$ cat config.mk
export PLATFORM = ihp-sg13g2
export DESIGN_NAME = bcd_to_bin_converter
export DESIGN_NICKNAME = d
export VERILOG_FILES = /design/src/rtl/bcd_pkg.sv /design/src/rtl/bcd_digit_adj.sv /design/src/rtl/bcd_to_bin_converter.sv
export SDC_FILE = /design/constraint.sdc
export NUM_CORES = 1
export LEC_CHECK = 0
export BUFFER_PORTS_ARGS = -buffer_cell sg13g2_buf_2
export CAP_MARGIN = 10
export CORE_MARGIN = 20
export CORE_UTILIZATION = 60
export DETAILED_ROUTE_END_ITERATION = 6
export GPL_ROUTABILITY_DRIVEN = 0
export GPL_TIMING_DRIVEN = 0
export PLACE_DENSITY = 0.95
export SYNTH_ARGS = -nofsm -noshare
export SYNTH_HDL_FRONTEND = slang
export SYNTH_SLANG_ARGS = --single-unit
$ cat constraint.sdc
create_clock -name clk -period 2 [get_ports clk]
set_clock_uncertainty 0.2 [all_clocks]
set_input_delay 0.3 -clock clk [delete_from_list [all_inputs] [get_ports clk]]
set_output_delay 0.3 -clock clk [all_outputs]
set_load 0.02 [all_outputs]
$ cat src/rtl/bcd_pkg.sv
// rtl/bcd_pkg.sv - shared constants and FSM encoding for the BCD-to-binary decoder
package bcd_pkg;

   typedef enum logic [1:0] {
      ST_IDLE   = 2'd0,
      ST_SHIFT  = 2'd1,
      ST_FINISH = 2'd2
   } bcd_state_t;

   localparam logic [3:0] BCD_MAX    = 4'd9;
   localparam logic [3:0] ADJ_THRESH = 4'd8;
   localparam logic [3:0] ADJ_SUB    = 4'd3;

   // True when a nibble is not a legal decimal digit
   function automatic logic digit_invalid(input logic [3:0] d);
      return (d > BCD_MAX);
   endfunction

endpackage

$ cat src/rtl/bcd_digit_adj.sv
// rtl/bcd_digit_adj.sv - per-digit reverse double-dabble correction (d>=8 ? d-3 : d)
module bcd_digit_adj
   import bcd_pkg::*;
(
   input  logic [3:0] din,
   output logic [3:0] dout
);

   // After a right shift a digit >= 8 carried in a weight-5 bit, so pull it back by 3
   always_comb begin
      dout = din;
      if (din >= ADJ_THRESH) begin
         dout = din - ADJ_SUB;
      end
   end

endmodule

$ cat src/rtl/bcd_to_bin_converter.sv
// rtl/bcd_to_bin_converter.sv - sequential multi-digit BCD-to-binary decoder (reverse double-dabble)
module bcd_to_bin_converter
   import bcd_pkg::*;
#(
   parameter int DIGITS = 4,
   parameter int BIN_W  = 14,
   parameter int CNT_W  = 4
)
(
   input  logic                  clk,
   input  logic                  clr,
   input  logic                  start,
   input  logic [4*DIGITS-1:0]   bcd,
   output logic                  busy,
   output logic                  done,
   output logic                  err,
   output logic [BIN_W-1:0]      bin
);

   localparam int BCD_W = 4 * DIGITS;
   localparam int WRK_W = BCD_W + BIN_W;
   localparam logic [CNT_W-1:0] LAST_CNT = CNT_W'(BIN_W - 1);

   bcd_state_t          state_q, state_d;
   logic [WRK_W-1:0]    wrk_q,   wrk_d;
   logic [CNT_W-1:0]    cnt_q,   cnt_d;
   logic                busy_q,  busy_d;
   logic                done_q,  done_d;
   logic                err_q,   err_d;
   logic [BIN_W-1:0]    bin_q,   bin_d;

   logic [WRK_W-1:0]    shifted;
   logic [BCD_W-1:0]    adj_field;
   logic                bcd_bad;

   assign shifted = wrk_q >> 1;

   genvar g;
   generate
      for (g = 0; g < DIGITS; g++) begin : gen_adj
         bcd_digit_adj u_adj (
            .din  (shifted[BIN_W + 4*g +: 4]),
            .dout (adj_field[4*g +: 4])
         );
      end
   endgenerate

   // Flag any nibble of the incoming operand that is not a decimal digit
   always_comb begin
      bcd_bad = 1'b0;
      for (int i = 0; i < DIGITS; i++) begin
         if (digit_invalid(bcd[4*i +: 4])) begin
            bcd_bad = 1'b1;
         end
      end
   end

   // Next-state and output-register logic; an invalid operand waits one FINISH
   // cycle with done low so its done pulse lands after the edge following the start
   always_comb begin
      state_d = state_q;
      wrk_d   = wrk_q;
      cnt_d   = cnt_q;
      busy_d  = busy_q;
      done_d  = 1'b0;
      err_d   = err_q;
      bin_d   = bin_q;
      case (state_q)
         ST_IDLE: begin
            busy_d = 1'b0;
            if (start) begin
               wrk_d  = {bcd, {BIN_W{1'b0}}};
               cnt_d  = '0;
               busy_d = 1'b1;
               if (bcd_bad) begin
                  state_d = ST_FINISH;
                  err_d   = 1'b1;
                  bin_d   = '0;
               end else begin
                  state_d = ST_SHIFT;
                  err_d   = 1'b0;
               end
            end
         end
         ST_SHIFT: begin
            wrk_d = {adj_field, shifted[BIN_W-1:0]};
            cnt_d = cnt_q + CNT_W'(1);
            if (cnt_q == LAST_CNT) begin
               bin_d   = shifted[BIN_W-1:0];
               done_d  = 1'b1;
               state_d = ST_FINISH;
            end
         end
         ST_FINISH: begin
            if (done_q) begin
               state_d = ST_IDLE;
               busy_d  = 1'b0;
            end else begin
               done_d = 1'b1;
            end
         end
         default: begin
            state_d = ST_IDLE;
            busy_d  = 1'b0;
         end
      endcase
   end

   // State and output registers; clearing mid-conversion abandons it with no done
   always_ff @(posedge clk or negedge clr) begin
      if (!clr) begin
         state_q <= ST_IDLE;
         wrk_q   <= '0;
         cnt_q   <= '0;
         busy_q  <= 1'b0;
         done_q  <= 1'b0;
         err_q   <= 1'b0;
         bin_q   <= '0;
      end else begin
         state_q <= state_d;
         wrk_q   <= wrk_d;
         cnt_q   <= cnt_d;
         busy_q  <= busy_d;
         done_q  <= done_d;
         err_q   <= err_d;
         bin_q   <= bin_d;
      end
   end

   assign busy = busy_q;
   assign done = done_q;
   assign err  = err_q;
   assign bin  = bin_q;

endmodule
==> Word level (Yosys, flattened, before mapping) <==
Index checks and enable logic that the tools add are counted.
{ "classes": {"n_addsub": 5, "shifts": 0, "multipliers": 0, "n_div": 0, "muxes": 28, "n_reduce_logical": 7, "n_eq_ne": 7, "magnitude_cmp": 8, "n_bitwise": 1} }
{ "ops": {"columns": ["op", "n"], "rows": [
  ["30-bit case mux with 2 select lines", 1],
  ["14-bit 2-to-1 mux", 3],
  ["30-bit 2-to-1 mux", 1],
  ["14-bit case mux with 2 select lines", 1],
  ["4-bit 2-to-1 mux", 5],
  ["4-bit greater-than comparator, second input constant", 4],
  ["4-bit greater-or-equal comparator, second input constant", 3],
  ["4-bit by 2-bit subtractor with 4-bit output, second input constant", 3],
  ["1-bit 2-to-1 mux", 9],
  ["2-bit 2-to-1 mux", 4],
  ["2-bit != test, second input constant", 4],
  ["4-bit case mux with 2 select lines", 1],
  ["2-bit case mux with 3 select lines", 1],
  ["2-bit AND reduction", 3],
  ["4-bit by 1-bit adder with 4-bit output, second input constant", 1],
  ["4-bit equality test, second input constant", 1],
  ["3-bit by 4-bit greater-or-equal comparator with 1-bit output, second input constant", 1],
  ["4-bit AND reduction", 1],
  ["3-bit by 2-bit subtractor with 4-bit output, second input constant", 1],
  ["1-bit case mux with 3 select lines", 1],
  ["3-bit AND reduction", 1],
  ["2-bit by 1-bit equality test with 1-bit output, second input constant", 1],
  ["2-bit equality test, second input constant", 1],
  ["2-bit zero test", 1],
  ["3 further kinds", 3]
]} }
{ "totals": {"word_cells": 63, "in_bits": 19, "regBits": 53, "mem_count": 0, "latch_bits": 0, "mem_bits_ro": 0, "ram_bits": 0, "output_inout_bits": 17} }

==> Depth between registers and ports, before layout <==
Gate-level depths: netlist of run 1.
{ "logic_depth": {"depth_word": 8, "ltp_mapped": 8, "depth_no_buf": 4} }

==> Modules after synthesis <==
Synthesis of run 1 repeated with hierarchy kept, for this count alone.
{ "unflattened": {"hier_cells": 236, "hier_area_um2": 4533.6} }
{ "modules_own_cells": {"columns": ["mod", "area_per_inst_um2", "seq_area_each_um2", "cells_each", "n_inst"], "rows": [
  ["bcd_to_bin_converter", 4156.2, 2547.4, 204, 1],
  ["bcd_digit_adj", 94.3, 0.0, 8, 4]
]} }

==> Worst setup path after synthesis of run 1 <==
Ideal clock, no wire load.
{ "synth_path": {"path_kind": "input to register", "start": "in start", "end": "reg bin_q[10], in the netlist bin[10]", "t_arrival_ps": 902, "setup_ps": 122, "required_ps": 1678, "cell_stages": 7, "path_slack_ps": 776, "n_path_buf": 3, "path_cell_list": "inv_4 a21o_1 buf_16 a221oi_1 buf_2 buf_8 o21ai_1"} }
{ "synth_via": {"elab_chain_cells": 2} }
{ "synth_lines": {"columns": ["item", "line_no", "source"], "rows": [
  ["start, declared", "bcd_to_bin_converter.sv:12", "input logic start,"],
  ["2-bit != test (no source line)", null, null],
  ["4-bit AND reduction (no source line)", null, null],
  ["end signal, assigned", "bcd_to_bin_converter.sv:126", "bin_q <= bin_d;"],
  ["end, declared", "bcd_to_bin_converter.sv:30", "logic [BIN_W-1:0] bin_q, bin_d;"]
]} }
No other way between the ends.
A chain may end at the register's enable or synchronous reset.

==> Worst setup path in the final report of run 1 <==
{ "layout_path": {"start": "reg state_q[0]", "end": "reg bin_q[5], in the netlist bin[5]"} }
{ "layout_via": {"elab_chain_cells": 3, "word_cells_on_any_way": 8} }
{ "layout_lines": {"columns": ["item", "line_no", "source"], "rows": [
  ["start, declared", "bcd_to_bin_converter.sv:24", "bcd_state_t state_q, state_d;"],
  ["start signal, assigned", "bcd_to_bin_converter.sv:120", "state_q <= state_d;"],
  ["2-bit by 1-bit equality test with 1-bit output / 2-bit zero test (equally long branches)", "bcd_to_bin_converter.sv:68", "case (state_q)"],
  ["2-bit != test (no source line) / 2-bit nonzero test (equally long branches)", null, null],
  ["4-bit AND reduction (no source line)", null, null]
]} }
Parallel ways exist; a longest one is shown, timed or not.

==> run_results.csv, run 1 <==
group,metric,value,unit
status,status,"complete, no violations",
global_routing,top_usage_layer,"Metal2",
logic_synthesis,synth-seq-cells,52,
worst_setup_path,worstSetupPathType,"flip-flop to flip-flop",
timing,whs,0.0883,ns
power_and_ir_drop,p_leak,165,nW
global_routing,metal3_usage,10.4,%
global_routing,grt_overflow,0,
power_and_ir_drop,p_per_area,566,nW/um2
global_routing,grt_max_degree,9,
floorplanning,io_pins,36,
clock_tree,clk_pin_slew,0.05,ns
logic_synthesis,synthTopCellsByArea,"dfrbpq_1 56%, o21ai_1 6.2%, a22oi_1 5.0%, nand2_1 4.6%, inv_1 4.2%",
worst_setup_path,crit_required,1.89,ns
timing,relSlewSlack,90.5,%
timing,min_period_over_period,83.7,%
job,max_cap_viol_count,0,
cells_and_area,fin_cells,330,
worst_setup_path,reg2reg_depth,9,
clock_tree,clkSinkCount,52,
logic_synthesis,synthXorXnorAreaFrac,1.91,%
detailed_routing,vias,2098,
detailed_routing,drtPass1Iterations,4,
timing,finalSetupTns,0,ns
clock_tree,cts_tree,"done",
placement,placed_cells,317,
worst_hold_path,hp-class,"primary input to flip-flop",
detailed_routing,route.metal4.wl,448,um
detailed_routing,drc,0,
global_routing,use_metal2,22.1,%
floorplanning,die-area,16200,um2
cells_and_area,n_antenna_cell,0,
cells_and_area,syn_to_final_growth,13.3,%
detailed_routing,metal3_length,3180,um
detailed_routing,metal2Wirelength,4980,um
clock_tree,cts_buffers,9,
clock_tree,cts_resized,0,
floorplanning,tap_cells,0,
worst_setup_path,cp-endpoint,"bin[5]",
detailed_routing,viasPerCell,6.36,
timing,min_period,1.67,ns
timing,worstMarginPinSlew,0.237,ns
logic_synthesis,yosys_warnings,1,
floorplanning,core,7220,um2
detailed_routing,wire_per_inst,26.2,um
timing,fanout_violations,0,
logic_synthesis,synth_seq_area_share,55.8,%
cells_and_area,fin_nets,347,
clock_tree,cts_root_buf,"buf_4",
worst_setup_path,endpoint_kind,"flip-flop",
logic_synthesis,synth_area,4570,um2
floorplanning,row_count,22,
worst_setup_path,startpoint,"state_q[0]",
timing,setup_violations,0,
placement,dpl.hpwl,6750,um
logic_synthesis,synthCells,263,
timing,fmax,598,MHz
clock_tree,htree_levels,3,
global_routing,grt_util_metal4,0.207,%
clock_tree,cts_hold_buf,0,
worst_setup_path,crit_fanout,8,
logic_synthesis,synthSimpleGateAreaFrac,13.1,%
timing,maxSlewViolCount,0,
floorplanning,die_y,127,um
timing,rsz0062_at_grt,"false",
logic_synthesis,yosysTopAreaCell,"dfrbpq_1",
clock_tree,clk_latency,0.23,ns
worst_setup_path,r2r_start,"state_q[0]",
global_routing,track_usage,7.80,%
detailed_routing,ant_nets,0,
worst_setup_path,cp-start-kind,"flip-flop",
detailed_routing,drtIter0Drc,164,
power_and_ir_drop,ir_drop,4.66,mV
worst_setup_path,arrival,1.56,ns
global_routing,antenna_found_initial,0,
logic_synthesis,synth.area.mux_share,3.18,%
logic_synthesis,synth_comb_area_leader,"compound AO/OA/AOI/OAI gates",
detailed_routing,wirelength,8640,um
floorplanning,initial_utilization,63.2,%
clock_tree,cts_setup_buffers,0,
placement,portBuffers,35,
logic_synthesis,synth_compound_area_share,16.2,%
logic_synthesis,synth_cell_type_count,29,
logic_synthesis,syn_nets,282,
floorplanning,chipWidth,127,um
timing,hold_viol,0,
logic_synthesis,postSynthAreaPerCell,17.4,um2
cells_and_area,final_layout_size_suffix_gt1_share,17.0,%
global_routing,grt_pass1_vias,2144,
worst_setup_path,r2r_end,"bin[5]",
clock_tree,cts_buffer_depth,2,
global_routing,grt_pass1_wl,13800,um
logic_synthesis,synthDominantCellAreaShare,55.8,%
worst_setup_path,reg2reg_slack,0.33,ns
layout by cell type (no fill, tap or decap):
cell type  Yosys  layout
inv_4          1       1
buf_2          1      36
a21oi_1       12      12
a221oi_1       5       5
xor2_1         3       3
nand3_1        7       7
inv_1         35      39
nor2b_1        5       5
mux2_1         8       8
xnor2_1        3       3
dfrbpq_1      52      52
nor4_1         2       2
a21o_1         4       4
buf_16         1       1
and2_1         2       2
nor2_1        15      15
buf_4          1      10
nor3_1         1       1
and3_1         1       1
or2_1          2       2
buf_1          7      26
nand2_1       29      29
a22oi_1       21      21
o21ai_1       31      31
buf_8          5       5
nand2b_1       4       4
and4_1         2       2
inv_2          1       1
nor2b_2        2       2
final cells by class:
type                       count  area, um2
timing repair buffer          54        455
inverter                      37        209
clock inverter                 4       21.8
multi-input combinational    159       1570
fill                         306       2050
buffer                        15        238
clock buffer                   9        131
sequential                    52       2550
how the worst min path moves through the flow:
stage / endpoint / slack [ns] / start / cells after the start
finish: wrk_q[29] / 0.09 / bcd[15] / 3
global route: wrk_q[29] / 0.07 / bcd[15] / 3
CTS: wrk_q[25] / 0.07 / bcd[11] / 3
detailed placement: bin[6] / 0.09 / wrk_q[7] / 2
global placement: bin[0] / 0.08 / wrk_q[1] / 2
floorplan: bin[0] / 0.06 / wrk_q[1] / 2
synth_stat cells, drive strengths merged:
master  instances
o21ai          31
xor2            3
nand2          29
nor3            1
or2             2
dfrbpq         52
xnor2           3
mux2            8
nor2b           7
and4            2
and2            2
a22oi          21
a221oi          5
buf            15
nor2           15
a21oi          12
nand3           7
and3            1
nand2b          4
a21o            4
inv            37
nor4            2
critical path, cell delays in order, from the launching register on:
cell and delay (ns):
dfrbpq_1 0.21, nor2b_2 0.13, buf_8 0.08, buf_1 0.18, and4_1 0.23, buf_8 0.09
buf_8 0.07, buf_1 0.16, nand2_1 0.11, o21ai_1 0.07
cells by family after synthesis:
group,Yosys count
compound gates,73
simple gates,72
flops,52
xor+xnor,6
buf+inv,52
mux,8
metrics by stage:
stage	util [%]	total power, mW	cell area [um2]	worst slack [ns]
6_report	71.6	2.93	5170	0.327
5_1_grt	71.6	3.06	5170	0.246
2_1_floorplan	-	2.31	4570	0.776
4_1_cts	71.6	2.93	5170	0.320
3_5_place_dp	69.5	2.55	5020	0.349
3_3_place_gp	67.6	2.47	4880	0.577
state kept, by name (all words and copies together), names as in the netlist:
register / cells
busy: 1
wrk_q: 29
bin: 14
cnt_q: 4
done: 1
state_q: 2
err: 1
power by group:
part | switching [mW] | internal (mW)
Combinational | 0.380 | 0.328
Clock | 0.221 | 0.172
Sequential | 0.132 | 1.70
per-layer routing:
layer,up-vias,share of wire [%]
Metal5,-,0.29
Metal4,2,5.2
Metal3,76,37
Metal2,956,58
Metal1,1064,-
Note: power is estimated with default switching activity, not from simulation.
==> run 2, diff against run 1 <==
--- a/config.mk
+++ b/config.mk
@@ -8,11 +8,11 @@
 export BUFFER_PORTS_ARGS = -buffer_cell sg13g2_buf_2
 export CAP_MARGIN = 10
 export CORE_MARGIN = 20
-export CORE_UTILIZATION = 60
+export CORE_UTILIZATION = 51
 export DETAILED_ROUTE_END_ITERATION = 6
 export GPL_ROUTABILITY_DRIVEN = 0
 export GPL_TIMING_DRIVEN = 0
-export PLACE_DENSITY = 0.95
+export PLACE_DENSITY = 0.87
 export SYNTH_ARGS = -nofsm -noshare
 export SYNTH_HDL_FRONTEND = slang
 export SYNTH_SLANG_ARGS = --single-unit
==> constraint.sdc (replaced) <==
create_clock -name clk -period 1.5 [get_ports clk]
set_clock_uncertainty 0.2 [all_clocks]
set_input_delay 0.225 -clock clk [delete_from_list [all_inputs] [get_ports clk]]
set_output_delay 0.225 -clock clk [all_outputs]
set_load 0.02 [all_outputs]
==> run 2 against run 1 <==
Effect of this change: non-clock buffer count increased by 4; combinational power grew 33%; die area grew 12%; clock power increased by 33%; utilization shrank 10 points; sequential share of layout area is 0.63 points lower; critical path type unchanged; critical endpoint is now bin[13]; largest cell class unchanged; largest power group unchanged.
==> run_results.csv, run 2 (same netlist as run 1, synthesis figures left out) <==
group,metric,value,unit
worst_setup_path,path_common_cell,"buf_8",
timing,hold_viol,0,
cells_and_area,fill_cells,430,
timing,maxSlewViolCount,0,
worst_setup_path,crit_fanout,8,
clock_tree,clk_pin_slew,0.05,ns
floorplanning,chipWidth,135,um
cells_and_area,fin_area,5250,um2
power_and_ir_drop,swShare,24.4,%
floorplanning,die_y,135,um
worst_setup_path,crit_chain,"buf_8 > nor2b_2 > buf_8 > buf_4 > and4_1 > buf_8 > buf_8 > buf_2 > nand2_1 > o21ai_1",
clock_tree,cts_tree,"done",
floorplanning,die-area,18100,um2
clock_tree,clk_latency,0.23,ns
detailed_routing,wirelength,8310,um
detailed_routing,drc,0,
cells_and_area,final_layout_size_suffix_gt1_share,18.3,%
worst_setup_path,cp-start-kind,"flip-flop",
timing,rsz0062_at_grt,"false",
timing,min_period_over_period,96.8,%
cells_and_area,layout_common_cells,"51 x dfrbpq_1, 39 x inv_1, 39 x buf_2, 31 x o21ai_1, 29 x nand2_1",
cells_and_area,n_antenna_cell,0,
worst_setup_path,crit_buf_inv,6,
cells_and_area,largest_register_ffs,29,
placement,dpl.hpwl,6320,um
power_and_ir_drop,ir_drop,4.21,mV
cells_and_area,multiInputGateArea,1570,um2
clock_tree,cts_root_buf,"buf_4",
global_routing,grt_pass1_wl,13300,um
timing,fmax,689,MHz
floorplanning,io_pins,36,
cells_and_area,fin_cells,334,
timing,setup_violations,0,
cells_and_area,finish.utilization,61.5,%
detailed_routing,wire_per_inst,24.9,um
floorplanning,tap_cells,0,
timing,relSlewSlack,89.8,%
detailed_routing,drtIter0Drc,144,
placement,placed_cells,317,
clock_tree,htree_levels,3,
cells_and_area,fin_nets,351,
global_routing,grt_overflow,0,
cells_and_area,largest_register,"wrk_q",
timing,setup_ws,0.0486,ns
detailed_routing,viasPerCell,6.12,
floorplanning,row_count,24,
floorplanning,core,8530,um2
power_and_ir_drop,p_per_area,743,nW/um2
timing,fanout_violations,0,
global_routing,grt_max_degree,9,
placement,placed_area,5020,um2
detailed_routing,vias,2044,
placement,portBuffers,35,
worst_setup_path,arrival,1.35,ns
floorplanning,initial_utilization,53.5,%
power_and_ir_drop,total_switching_power,0.953,mW
timing,min_period,1.45,ns
worst_setup_path,crit_required,1.40,ns
global_routing,antenna_found_initial,0,
placement,dpl_worst_slack,-0.118,ns
clock_tree,cts_buffers,9,
clock_tree,clkSinkCount,52,
worst_setup_path,slowest_delay,0.19,ns
worst_setup_path,path_delay_family,"buffers and inverters",
job,max_cap_viol_count,0,
worst_hold_path,hp-class,"primary input to flip-flop",
worst_setup_path,endpoint_kind,"flip-flop",
detailed_routing,drtPass1Iterations,4,
cells_and_area,seqCellArea,2550,um2
global_routing,grt_pass1_vias,2141,
detailed_routing,ant_nets,0,
power_and_ir_drop,p_leak,237,nW
worst_setup_path,worstSetupPathType,"flip-flop to flip-flop",
cells_and_area,syn_to_final_growth,14.9,%
status,status,"complete, no violations",
worst_setup_path,slowest_stage,"dfrbpq_1",
global_routing,track_usage,6.70,%
power_and_ir_drop,pwr-share-clk,13.4,%
clock_tree,cts_buffer_depth,2,
power_and_ir_drop,internal_power,2.94,mW
cells_and_area,final_common_cell,"dfrbpq_1",
timing,worstMarginPinSlew,0.256,ns
power_and_ir_drop,pwr-share-comb,24.2,%
power_and_ir_drop,seqPwrFrac,62.5,%
-- run 2: changes by cell type in the layout (fill, tap and decap cells not counted), sizes merged --
cell / before / now
dlygate4sd3: 0 / 3
buf: 78 / 79
-- run 2: worst reg2reg max path: stages, from the launching register on --
cell      delay [ns]
dfrbpq_1        0.19
buf_8           0.08
nor2b_2         0.07
buf_8           0.08
buf_4           0.12
and4_1          0.19
buf_8           0.09
buf_8           0.07
buf_2           0.11
nand2_1         0.08
o21ai_1         0.05
-- run 2: area by class of cell --
| class | count | area share (%) |
|---|---|---|
| Buffer | 15 | 4.53 |
| Clock buffer | 9 | 2.49 |
| Clock inverter | 4 | 0.415 |
| Inverter | 37 | 3.98 |
| Multi-Input combinational cell | 159 | 30.0 |
| Sequential cell | 52 | 48.6 |
| Timing Repair Buffer | 58 | 10.0 |
-- run 2: power groups by stage --
stage | combinational, mW | sequential (mW) | clock (mW)
global placement | 0.848 | 2.44 | 0
floorplan | 0.654 | 2.43 | 0
detailed placement | 0.911 | 2.46 | 0
global route | 1.03 | 2.46 | 0.577
finish | 0.941 | 2.43 | 0.521
CTS | 0.927 | 2.43 | 0.537
-- run 2: final timing paths --
kind,start,to,slack [ns],cells past startpoint
worst max-delay path,state_q[1],bin[13],0.05,10
worst min-delay path,bcd[10],wrk_q[24],0.04,3
worst max register to register,state_q[1],bin[13],0.05,10
worst min register to register,bin[3],bin[3],0.10,2
max in group asynchronous,clr,wrk_q[29],0.36,4
min in group asynchronous,clr,wrk_q[26],0.14,2
-- run 2: through the flow --
step | TNS, ns | hold WS [ns] | power, mW
after global routing | 0 | 0.0389 | 4.07
final | 0 | 0.0356 | 3.90
after floorplan | 0 | 0.0630 | 3.09
after CTS | 0 | 0.0270 | 3.89
after detailed placement | -0.825 | 0.0819 | 3.37
after global placement | 0 | 0.0820 | 3.29
-- run 2: per-layer routing --
| layer | share of wire, % | vias to the layer above | track usage [%] | wire length (um) |
|---|---|---|---|---|
| Metal3 | 41 | 38 | 9.70 | 3420 |
| Metal4 | 1.9 | 2 | 0 | 159 |
| Metal1 | - | 1070 | - | - |
| Metal2 | 56 | 934 | 18.1 | 4680 |
| Metal5 | 0.47 | - | 0.121 | 39 |
-- run 2: repair_timing --
| action | in CTS | in global routing |
|---|---|---|
| setup buffers | 0 | 1 |
| setup endpoints to repair | 9 | 8 |
| hold endpoints to repair | 3 | 0 |
| pin swaps | 0 | 0 |
| hold buffers | 3 | 0 |
| gates resized for setup | 3 | 3 |
